==> src/rtl/matmul_sequencer.sv <==
// Index/address sequencer for C = A x B over operand RAMs, MAC and result RAM.
// Optional cycle counter built only when MATMUL_SEQ_PERF_EN is defined.
module matmul_sequencer #(
  parameter int MAX_N  = 8,
  parameter int ADDR_W = 8
) (
  input  logic              clk,
  input  logic              rst,
  input  logic              start,
  input  logic [3:0]        size,
  input  logic              hold,
  output logic              busy,
  output logic              done,
  output logic              size_err,
  output logic              rd_en,
  output logic [ADDR_W-1:0] a_addr,
  output logic [ADDR_W-1:0] b_addr,
  output logic              mac_en,
  output logic              mac_first,
  output logic              res_we,
  output logic [ADDR_W-1:0] res_addr,
  output logic [15:0]       cycle_count
);

  typedef enum logic [1:0] {S_IDLE, S_RUN, S_DRAIN, S_DONE} state_e;

  localparam logic [4:0] MaxN = 5'(MAX_N);

  state_e            state_q, state_d;
  logic [3:0]        nm1_q, nm1_d;
  logic              err_q, err_d;
  logic [3:0]        i_q, i_d, j_q, j_d, k_q, k_d;
  logic [ADDR_W-1:0] a_base_q, a_base_d, a_q, a_d, b_q, b_d, c_q, c_d;
  logic              s1_valid_q, s1_first_q, s1_last_q;
  logic [ADDR_W-1:0] s1_c_q;
  logic              s2_valid_q;
  logic [ADDR_W-1:0] s2_c_q;

  logic              size_ok, accept, k_wrap, j_wrap, i_wrap;
  logic [ADDR_W-1:0] n_w;

  assign size_ok = (size != 4'd0) && ({1'b0, size} <= MaxN);
  assign accept  = (state_q == S_IDLE) && start;
  assign n_w     = ADDR_W'(nm1_q) + ADDR_W'(1);
  assign k_wrap  = (k_q == nm1_q);
  assign j_wrap  = (j_q == nm1_q);
  assign i_wrap  = (i_q == nm1_q);

  // NOTE: every signal assigned in this block gets a default first, so no
  // path leaves one unassigned and no latch can be inferred.
  always_comb begin
    state_d   = state_q;
    nm1_d     = nm1_q;
    err_d     = err_q;
    busy      = (state_q != S_IDLE);
    rd_en     = (state_q == S_RUN) && !hold;
    done      = (state_q == S_DONE) && !hold;
    size_err  = done && err_q;
    mac_en    = s1_valid_q && !hold;
    mac_first = mac_en && s1_first_q;
    res_we    = s2_valid_q && !hold;

    unique case (state_q)
      S_IDLE: begin
        if (start) begin
          err_d   = !size_ok;
          nm1_d   = size_ok ? size - 4'd1 : nm1_q;
          state_d = size_ok ? S_RUN : S_DONE;
        end
      end
      S_RUN:   if (rd_en && k_wrap && j_wrap && i_wrap) state_d = S_DRAIN;
      // The final write issues in the cycle stage 1 empties; done follows it.
      S_DRAIN: if (!hold && !s1_valid_q) state_d = S_DONE;
      S_DONE:  if (!hold) state_d = S_IDLE;
      default: state_d = S_IDLE;
    endcase
  end

  // Running adders: a = i*N+k, b = k*N+j, c = i*N+j; all wrap to 0 after the last read.
  always_comb begin
    i_d      = i_q;
    j_d      = j_q;
    k_d      = k_q;
    a_base_d = a_base_q;
    a_d      = a_q;
    b_d      = b_q;
    c_d      = c_q;
    if (accept && size_ok) begin
      i_d      = '0;
      j_d      = '0;
      k_d      = '0;
      a_base_d = '0;
      a_d      = '0;
      b_d      = '0;
      c_d      = '0;
    end else if (rd_en) begin
      if (!k_wrap) begin
        k_d = k_q + 4'd1;
        a_d = a_q + ADDR_W'(1);
        b_d = b_q + n_w;
      end else begin
        k_d = '0;
        c_d = c_q + ADDR_W'(1);
        if (!j_wrap) begin
          j_d = j_q + 4'd1;
          a_d = a_base_q;
          b_d = ADDR_W'(j_q) + ADDR_W'(1);
        end else begin
          j_d = '0;
          b_d = '0;
          if (!i_wrap) begin
            i_d      = i_q + 4'd1;
            a_base_d = a_base_q + n_w;
            a_d      = a_base_q + n_w;
          end else begin
            i_d      = '0;
            a_base_d = '0;
            a_d      = '0;
            c_d      = '0;
          end
        end
      end
    end
  end

  // NOTE: state registers use non-blocking assignments so every flop samples
  // the pre-edge values, independent of statement order.
  always_ff @(posedge clk) begin
    if (rst) begin
      state_q    <= S_IDLE;
      nm1_q      <= '0;
      err_q      <= 1'b0;
      i_q        <= '0;
      j_q        <= '0;
      k_q        <= '0;
      a_base_q   <= '0;
      a_q        <= '0;
      b_q        <= '0;
      c_q        <= '0;
      s1_valid_q <= 1'b0;
      s1_first_q <= 1'b0;
      s1_last_q  <= 1'b0;
      s1_c_q     <= '0;
      s2_valid_q <= 1'b0;
      s2_c_q     <= '0;
    end else begin
      state_q  <= state_d;
      nm1_q    <= nm1_d;
      err_q    <= err_d;
      i_q      <= i_d;
      j_q      <= j_d;
      k_q      <= k_d;
      a_base_q <= a_base_d;
      a_q      <= a_d;
      b_q      <= b_d;
      c_q      <= c_d;
      if (!hold) begin
        s1_valid_q <= rd_en;
        s1_first_q <= (k_q == 4'd0);
        s1_last_q  <= k_wrap;
        s1_c_q     <= c_q;
        s2_valid_q <= s1_valid_q && s1_last_q;
        if (s1_valid_q && s1_last_q) s2_c_q <= s1_c_q;
      end
    end
  end

  assign a_addr   = a_q;
  assign b_addr   = b_q;
  assign res_addr = s2_c_q;

`ifdef MATMUL_SEQ_PERF_EN
  logic [15:0] cnt_q;

  always_ff @(posedge clk) begin
    if (rst)                            cnt_q <= '0;
    else if (accept)                    cnt_q <= '0;
    else if (busy && cnt_q != 16'hFFFF) cnt_q <= cnt_q + 16'd1;
  end

  assign cycle_count = cnt_q;
`else
  assign cycle_count = '0;
`endif

endmodule

==> config.mk <==
export PLATFORM = ihp-sg13g2
export DESIGN_NAME = matmul_sequencer
export DESIGN_NICKNAME = d
export VERILOG_FILES = /design/src/rtl/matmul_sequencer.sv
export SDC_FILE = /design/constraint.sdc
export NUM_CORES = 1
export LEC_CHECK = 0
export BUFFER_PORTS_ARGS = -buffer_cell sg13g2_buf_2
export CAP_MARGIN = 15
export CORE_ASPECT_RATIO = 1.5
export CORE_MARGIN = 20
export CORE_UTILIZATION = 35
export DETAILED_ROUTE_END_ITERATION = 6
export PLACE_DENSITY_LB_ADDON = 0.2
export SLEW_MARGIN = 5
export SYNTH_ARGS = -nofsm -noshare
export SYNTH_HDL_FRONTEND = slang
export SYNTH_SLANG_ARGS = --single-unit
==> constraint.sdc <==
create_clock -name clk -period 2.3 [get_ports clk]
set_clock_uncertainty 0.2 [all_clocks]
set_input_delay 0.115 -clock clk [delete_from_list [all_inputs] [get_ports clk]]
set_output_delay 0.115 -clock clk [all_outputs]
set_load 0.005 [all_outputs]
* Word-level counts from Yosys, hierarchy flattened
Index checks and enable logic that the tools add are counted.
** Storage, ports and cells
- Bits in registers :: 71
- Bits in latches :: 0
- Bits in writable memories :: 0
- Memory bits (read-only) :: 0
- Input port bits :: 8
- Output and inout bits :: 47
- Word-level logic and storage cells :: 82
- Memories kept :: 0
** Operators by class
- $add $sub $neg :: 10
- Multipliers :: 0
- Div/mod/pow operators :: 0
- Order comparisons :: 1
- Equal/unequal tests :: 10
- Shift operators :: 0
- Multiplexer cells :: 16
- Bitwise gates (word level) :: 1
- Reduce and logical (&&, ||, !) cells :: 28
** Operators with widths (count)
- 8-bit 2-to-1 mux :: 6
- 8-bit by 1-bit adder with 8-bit output (second input constant) :: 2
- 8-bit by 5-bit adder with 8-bit output :: 2
- 1-bit logical AND :: 14
- 4-bit by 1-bit adder with 4-bit output (second input constant) :: 3
- 4-bit equality test :: 3
- 4-bit 2-to-1 mux :: 3
- 4-bit by 1-bit adder with 5-bit output (second input constant) :: 2
- 2-bit 2-to-1 mux :: 5
- 2-bit case mux with 4 select lines :: 1
- 2-bit inequality test (second input constant) :: 3
- 2-bit AND reduction :: 3
- 3-bit AND reduction :: 2
- 5-bit 2-to-1 mux :: 1
- 2-bit equality test (second input constant) :: 2
- 4-bit less-or-equal comparator (second input constant) :: 1
- 4-bit logical NOT :: 1
- 4-bit AND reduction :: 1
- 4-bit nonzero test :: 1
- 4-bit by 1-bit subtractor with 4-bit output (second input constant) :: 1
- 1-bit logical NOT :: 3
- 2-bit by 1-bit equality test with 1-bit output (second input constant) :: 1
- 2-bit logical NOT :: 1
- 2-bit by 1-bit inequality test with 1-bit output (second input constant) :: 1
- 3 further kinds :: 3

* Depth between registers and ports, before layout
Gate-level depths: netlist (run 1).
- Word-level depth :: 7
- Mapped depth :: 10
- Depth with buffers taken out :: 7

* Worst setup path after synthesis (run 1)
No wires, ideal clock.
- Path kind :: register to register
- Start :: register nm1_q[2]
- End :: register state_q[0]
- Setup time :: 0.138 ns
- Arrival time :: 1.122 ns
- Required time :: 1.962 ns
- Path slack :: 0.840 ns
- Cell stages (with the launch flop) :: 11
- Path buffers :: 4
- Period minus slack after synthesis :: 1.460 ns
- Cell sequence :: dfrbpq_1 -> buf_8 -> xnor2_1 -> nand4_1 -> buf_4 -> or2_1 -> buf_4 -> buf_8 -> o21ai_1 -> nand2b_1 -> a221oi_1
** Between the ends
- Cells in the longest elaborated chain, start to end :: 6
- Elaborated cells between the ends (all ways) :: 8
- Classes of those cells :: eq/ne: 4; reduce/logical: 4
** Ends and longest elaborated chain
- from (decl) :: RTL line 30 : logic [3:0] nm1_q, nm1_d;
- from (signal assigned) :: RTL line 148 : nm1_q <= nm1_d;
- 4-bit equality test :: RTL line 45 : assign k_wrap = (k_q == nm1_q);
- 1-bit logical AND (2 in series) :: RTL line 71 : S_RUN: if (rd_en && k_wrap && j_wrap && i_wrap) state_d = S_DRAIN;
- 1-bit logical AND * :: RTL line 71
- 2-bit by 1-bit inequality test with 1-bit output (no line) *
- 4-bit AND reduction (no line) *
- to (signal assigned) :: RTL line 147 : state_q <= state_d;
- to (decl) :: RTL line 29 : state_e state_q, state_d;
Mark *: on every way between the ends. The rest lies on a longest branch, timed or not.
A chain may end at the register's enable or synchronous reset.

* Worst setup path after layout (run 1)
- Start :: register nm1_q[2]
- End :: register a_base_q[2]
** Between the ends
- Cells in the longest elaborated chain, start to end :: 4
- Elaborated cells between the ends (all ways) :: 8
- Classes of those cells :: add/sub: 2; eq/ne: 3; mux: 2; reduce/logical: 1
** Ends and longest elaborated chain
- 4-bit by 1-bit adder with 5-bit output :: RTL line 44 : assign n_w = ADDR_W'(nm1_q) + ADDR_W'(1);
- 8-bit by 5-bit adder with 8-bit output :: RTL line 113 : a_base_d = a_base_q + n_w;
- 8-bit 2-to-1 mux :: RTL line 111 : if (!i_wrap) begin
- 8-bit 2-to-1 mux
- to (signal assigned) :: RTL line 153 : a_base_q <= a_base_d;
- to (decl) :: RTL line 33 : logic [ADDR_W-1:0] a_base_q, a_base_d, a_q, a_d, b_q, b_d, c_q, c_d;
Parallel ways exist; a longest one is shown, timed or not.

==> results of run 1 <==
## metal layers
layer / part of all wire (%) / global-route usage, % / up-vias
Metal1: - / - / 1906
Metal3: 43 / 8.88 / 56
Metal5: 0 / 0 / -
Metal4: 2.3 / 0 / 0
Metal2: 55 / 15.5 / 1620
## layout by cell type, fill, tap and decap left out, types with 10 or more instances in the layout
cell	instances
nand4_1	10
dfrbpq_1	71
inv_1	19
xnor2_1	27
tielo	16
tiehi	71
nand2_1	60
nand3_1	15
buf_16	16
xor2_1	19
and2_1	13
o21ai_1	34
a21o_1	10
buf_1	36
nand2b_1	16
nor2_1	53
buf_2	39
a21oi_1	51
nor3_1	12
## state kept, by name (all words and copies together), names as in the netlist, 2 cells and up
signal	cells
k_q	4
i_q	4
state_q	2
nm1_q	4
a_base_q	8
s1_c_q	8
a_addr	8
c_q	8
b_addr	8
j_q	4
res_addr	8
## path summary, 6_finish.rpt
check,startpoint,to,depth (start not counted)
setup / recovery,nm1_q[2]$_SDFFE_PP0P_,a_base_q[2]$_SDFFE_PP0P_,8
hold / removal,size[3],nm1_q[2]$_SDFFE_PP0P_,5
hold reg to reg,s1_c_q[1]$_SDFFE_PP0N_,res_addr[1]$_SDFFE_PP0P_,2
setup reg to reg,nm1_q[2]$_SDFFE_PP0P_,a_base_q[2]$_SDFFE_PP0P_,8
## synth_stat cells (7+ instances only)
| master | instances |
|---|---|
| nand2b_1 | 16 |
| xnor2_1 | 27 |
| nand4_1 | 10 |
| xor2_1 | 19 |
| and2_1 | 13 |
| inv_1 | 10 |
| buf_8 | 8 |
| o21ai_1 | 34 |
| nor3_1 | 12 |
| a21oi_1 | 51 |
| buf_1 | 28 |
| nor2_1 | 53 |
| nand3_1 | 15 |
| dfrbpq_1 | 71 |
| a21o_1 | 10 |
| nand2_1 | 60 |
| buf_2 | 8 |
| or2_1 | 7 |
| nor2b_1 | 7 |
## worst max-delay path, cell delays in order, from the launching register on
cell and delay (ps):
dfrbpq_1 210, buf_1 190, xnor2_1 140, nand4_1 340, buf_1 210, nor2_1 180
a21o_1 160, nand3_1 120, o21ai_1 60
## cell families (layout without fill, tap and decap cells)
kind of cell           count (synthesis)  after routing  share of synthesized area, %
AO/OA/AOI/OAI                        106            106                          13.6
XOR/XNOR                              46             46                          8.74
buffers and inverters                 60            120                          7.83
flip-flops                            71             71                          45.5
multiplexers                           2              2                         0.475
other                                  2             87                         0.190
AND/OR/NAND/NOR                      211            211                          23.7
## power groups by stage
stage | clock (µW) | sequential (µW) | combinational [µW]
3_5_place_dp | 0 | 1760 | 335
4_1_cts | 1530 | 1750 | 346
3_3_place_gp | 0 | 1760 | 334
5_1_grt | 1570 | 1750 | 392
2_1_floorplan | 0 | 1750 | 267
6_report | 1490 | 1750 | 348
## final cells by class
cell class / count / area (µm²)
Tie cell: 87 / 631
Sequential cell: 71 / 3480
Multi-Input combinational cell: 365 / 3550
Clock inverter: 9 / 49.0
Inverter: 11 / 61.7
Fill cell: 1357 / 12100
Timing Repair Buffer: 83 / 746
Clock buffer: 17 / 749
## metrics by stage
step	cells	total power [µW]
2_1_floorplan	583	2020
3_3_place_gp	609	2100
3_5_place_dp	609	2100
4_1_cts	643	3620
5_1_grt	643	3720
6_report	643	3590
==> reports/results.txt, run 1 <==
Failing checks = max-fanout violations
Final ANT Viol Nets = 0
# hold bufs at CTS = 8
Top post-synthesis cells by area = dfrbpq_1, a21oi_1, nand2_1
Maximum number of pins on one net before global-route repair = 17
Post-CTS Setup Bufs = 0
Synth Register Bits = 71
Clk pwr share = 41.6%
N_taps = 0
Area share of the largest cell type after synthesis = 45.5%
DR WL/cell = 23.2 µm
R2r setup slk = 350 ps
Metal2 WL = 8.19 mm
Comb pwr share = 9.7%
Placement Setup Slack = 373 ps
Boundary Pins = 55
Die ar. = 35500 µm²
Slew HR = 81.7%
Outcome = complete, but fails checks
CTS tree = done
Drt pass-1 iters = 4
Area post-placement = 8340 µm²
Synthesized netlist cell count = 498
Least-Margin Pin Slew = 458 ps
Peak supply drop = 4.11 mV
Min Tclk post-route = 1950 ps
Synth warn = 1
Worst Hold Class = in -> reg
Switching power = 693 µW
Cell area after synthesis = 7640 µm²
Reg power frac = 48.7%
PortBufs = 38
Htree depth = 4
Starting Density = 35.7%
Startpoint Class = register
CTS sink count = 71
CTS resizes = 0
Finish-stage setup viols = 0
Peak Freq = 0.513 GHz
Standard-cell row count = 47
Top FF cell, synth = dfrbpq_1
Metal3 routed WL = 6.37 mm
Layout cell share with drive strength beyond 1 = 9.95%
Via-per-instance ratio = 5.57
Finished Cell Area = 9270 µm²
Dpl hpwl = 11.8 mm
ANT cells = 0
Chip height = 221 µm
Area Growth Syn to Fin = 21.2%
CP max FO = 6
Final hold violations = 0
First-pass GRT wire length = 23.5 mm
DR vias = 3582
Worst-path clk slew = 30 ps
Starting DRC count in detailed routing = 167
Core area = 21400 µm²
Required time worst endpoint = 2260 ps
Max-slew violations = 0
Clock latency on the worst-skew pair = 300 ps
Antenna violations before repair = 0
Ratio of final minimum period to clock period = 84.7%
Utilization after layout = 43.3%
Die W = 161 µm
RSZ-0062 raised after global routing = no
Critical path endpoint category = register
Vias in the first global route = 3728
Tot GR Track Use = 5.89%
P_int = 2890 µW
Share of the yosys chip area belonging to registers = 45.5%
Worst Hold Margin = 72.3 ps
Final wirelength = 14.9 mm
Max_cap viols = 0
DRC violations left = 0
Pwr Density = 387 nW/µm²
Synth cell types = 35
DR WL Metal4 = 346 µm
Clock root cell = buf_8
Nets = 644
Final worst slack = 352 ps
Setup Crit Path Kind = reg -> reg
GPL Wtd Cong = 0.521
TNS Setup = 0 ps
Sw frac = 19.3%
Max-fanout violation count = 1
Synthesized area per cell = 15.3 µm²
Cell taking the most area after synthesis = dfrbpq_1
Leak = 0.795 µW
Total congestion overflow = 0
Clock buffer count from CTS = 17
CP arrival = 1910 ps
Bufs on Longest Clock Path = 2
Power figures use the tool's default switching activity.
==> inputs of run 2 (changes only) <==
- ABC_AREA: not set -> 1
- clock period: 2.3 -> 1.8 ns (I/O delays scaled with it)
==> reports/results.txt, run 2 <==
Die ar. = 33900 µm² (was 35500 µm²)
Final ANT Viol Nets = 0 (unchanged)
Finished Cell Area = 9230 µm² (was 9270 µm²)
Reg power frac = 46.7% (was 48.7%)
Top cells by instance count after synthesis = dfrbpq_1, inv_1, nand2_1, o21ai_1, a21oi_1 (was dfrbpq_1, nand2_1, nor2_1, a21oi_1, o21ai_1)
Hold Crit Depth = 2 (was 5)
Peak Freq = 0.586 GHz (was 0.513 GHz)
Sw frac = 21.4% (was 19.3%)
Bufs on Longest Clock Path = 2 (unchanged)
Total chip power = 4930 µW (was 3590 µW)
Clock latency on the worst-skew pair = 300 ps (about the same)
Synth Register Bits = 71 (unchanged)
Metal2 WL = 8.30 mm (was 8.19 mm)
Peak supply drop = 8.35 mV (was 4.11 mV)
DR vias = 3459 (was 3582)
Least-Margin Pin Slew = 221 ps (was 458 ps)
Metal3 routed WL = 5.48 mm (was 6.37 mm)
CP max FO = 7 (was 6)
First-pass GRT wire length = 22.2 mm (was 23.5 mm)
Boundary Pins = 55 (unchanged)
Synthesized area per cell = 14.6 µm² (was 15.3 µm²)
Via-per-instance ratio = 5.19 (was 5.57)
Starting Density = 36.3% (was 35.7%)
Top post-synthesis cells by area = dfrbpq_1, o21ai_1, a21oi_1 (was dfrbpq_1, a21oi_1, nand2_1)
P_int = 3870 µW (was 2890 µW)
Nets = 668 (was 644)
Share of the yosys chip area belonging to registers = 48.3% (was 45.5%)
Htree depth = 4 (unchanged)
Clk pwr share = 38.7% (was 41.6%)
Max-fanout violation count = 1 (unchanged)
Startpoint Class = register (unchanged)
Critical path endpoint category = register (unchanged)
Comb pwr share = 14.6% (was 9.7%)
Commonest non-fill, non-tap cell in the layout = tiehi
Fin cells = 667 (was 643)
Die W = 157 µm (was 161 µm)
Core area = 19800 µm² (was 21400 µm²)
Synthesized netlist cell count = 492 (was 498)
Required time worst endpoint = 1760 ps (was 2260 ps)
Dpl hpwl = 11.2 mm (was 11.8 mm)
Worst-path clk slew = 30 ps (about the same)
Final hold violations = 0 (unchanged)
Max-slew violations = 0 (unchanged)
Crit-path cells = nand3_1 -> buf_4 -> xnor2_1 -> xnor2_1 -> nand2_2 -> nand2_2 -> nand2_2 -> nand2_2 -> buf_1 -> nand2_2 -> nand2b_1 -> nand3_1 -> o21ai_1 (was buf_1 -> xnor2_1 -> nand4_1 -> buf_1 -> nor2_1 -> a21o_1 -> nand3_1 -> o21ai_1)
Finish-stage setup viols = 0 (unchanged)
GPL Wtd Cong = 0.523 (was 0.521)
Min Tclk post-route = 1710 ps (was 1950 ps)
Drt pass-1 iters = 4 (unchanged)
Cell taking the most area after synthesis = dfrbpq_1 (unchanged)
CP arrival = 1670 ps (was 1910 ps)
CP peak stage delay = 230 ps (was 340 ps)
Standard-cell row count = 45 (was 47)
Slowest-stage cell, CP = dfrbpq_2 (was nand4_1)
Most frequent cells in the layout = tiehi, dfrbpq_1, inv_1 (was dfrbpq_1, tiehi, nand2_1)
Setup Crit Path Kind = reg -> reg (unchanged)
Synth cell types = 31 (was 35)
CTS tree = done (unchanged)
Pwr Density = 534 nW/µm² (was 387 nW/µm²)
Worst Hold Class = reg -> reg (was in -> reg)
Top FF cell, synth = dfrbpq_1 (unchanged)
Ratio of final minimum period to clock period = 94.8% (was 84.7%)
Vias in the first global route = 3463 (was 3728)
Synth warn = 1 (unchanged)
Layout cell share with drive strength beyond 1 = 16.2% (was 9.95%)
Antenna violations before repair = 0 (unchanged)
ANT cells = 0 (unchanged)
Outcome = complete, but fails checks (unchanged)
Area Growth Syn to Fin = 28.3% (was 21.2%)
RSZ-0062 raised after global routing = yes (was no)
Slew HR = 91.2% (was 81.7%)
CTS sink count = 71 (unchanged)
Max_cap viols = 0 (unchanged)
Chip height = 216 µm (was 221 µm)
Placed cells = 620 (was 609)
Cell area after synthesis = 7200 µm² (was 7640 µm²)
Final wirelength = 14.3 mm (was 14.9 mm)
Area post-placement = 8120 µm² (was 8340 µm²)
Tot GR Track Use = 6.03% (was 5.89%)
DRC violations left = 0 (unchanged)
Worst Hold Margin = 83.5 ps (was 72.3 ps)
Switching power = 1060 µW (was 693 µW)
Critical path's most frequent cell = nand2_2 (was buf_1)
Total congestion overflow = 0 (unchanged)
Leak = 0.706 µW (was 0.795 µW)
DR WL Metal4 = 480 µm (was 346 µm)
Starting DRC count in detailed routing = 128 (was 167)
Failing checks = max-fanout violations (unchanged)
Top-count cell post-synth = dfrbpq_1 (unchanged)
Clock root cell = buf_8 (unchanged)
PortBufs = 38 (unchanged)
Maximum number of pins on one net before global-route repair = 17 (unchanged)
DR WL/cell = 21.4 µm (was 23.2 µm)
Area share of the largest cell type after synthesis = 48.3% (was 45.5%)
N_taps = 0 (unchanged)
Worst Reg-to-Reg Cells = 13 (was 8)
Clock buffer count from CTS = 17 (unchanged)
==> run 2: cell count changes after synthesis, sizes merged, moves of 10 or more <==
| cell | before | now |
|---|---|---|
| o21ai | 34 | 48 |
| buf | 49 | 34 |
| inv | 11 | 65 |
| nor3 | 14 | 26 |
| xor2 | 19 | 9 |
==> run 2: per-layer routing <==
metal / GRT usage [%] / up-vias / share of wire (%)
Metal1: - / 1885 / -
Metal2: 16.7 / 1506 / 58
Metal3: 8.38 / 68 / 38
Metal4: 0.0406 / 0 / 3.4
Metal5: 0 / - / 0
==> run 2: kinds of logic (layout without fill, tap and decap cells) <==
| group | Yosys count | after routing | synth area share [%] |
|---|---|---|---|
| simple gates | 183 | 183 | 21.3 |
| compound gates | 105 | 105 | 13.6 |
| buf+inv | 99 | 189 | 10.1 |
| flops | 71 | 71 | 48.3 |
| xor+xnor | 32 | 32 | 6.46 |
| other cells | 2 | 87 | 0.202 |
==> run 2: final cells by class <==
type | instances | area, µm²
Clock inverter | 9 | 49.0
Timing Repair Buffer | 98 | 911
Clock buffer | 17 | 749
Fill cell | 1217 | 10600
Multi-Input combinational cell | 320 | 3040
Inverter | 65 | 368
Sequential cell | 71 | 3490
Tie cell | 87 | 631
==> run 2: worst max-delay path: cells and delay by family, from the launching register on <==
| family | cells | cell delay (ps) |
|---|---|---|
| flops | 1 | 230 |
| buf+inv | 2 | 180 |
| compound gates | 1 | 110 |
| xor+xnor | 2 | 330 |
| simple gates | 8 | 510 |
==> run 2: what timing repair did <==
action / CTS / global route
endpoints found under the hold margin: 20 / 0
setup buffers: 3 / 9
hold buffers: 9 / 0
pin swaps: 0 / 8
setup endpoints to repair: 41 / 31
resized for setup: 2 / 19
cloned: 0 / 0
==> run 2: final timing paths <==
check                           startpoint                       end  slack [ps]
setup reg to reg     nm1_q[0]$_SDFFE_PP0P_  a_base_q[5]$_SDFFE_PP0P_          90
hold reg to reg   res_addr[3]$_SDFFE_PP0P_  res_addr[3]$_SDFFE_PP0P_          80
hold / removal    res_addr[3]$_SDFFE_PP0P_  res_addr[3]$_SDFFE_PP0P_          80
setup / recovery     nm1_q[0]$_SDFFE_PP0P_  a_base_q[5]$_SDFFE_PP0P_          90
==> run 2: through the flow <==
step           worst slack, ps  util [%]  setup TNS [ps]
4_1_cts                   14.3      45.8               0
3_3_place_gp              -237      40.9           -4580
5_1_grt                  -40.0      46.5            -204
3_5_place_dp              -202      40.9           -4010
2_1_floorplan              221         -               0
6_report                  93.7      46.5               0
==> run 2: power by group through the flow <==
stage                     registers, µW  clock network [µW]  logic (µW)
after global placement             2320                   0         652
after CTS                          2300                1950         692
after global routing               2310                2010         814
after detailed placement           2320                   0         653
final                              2300                1910         721
after floorplan                    2310                   0         475
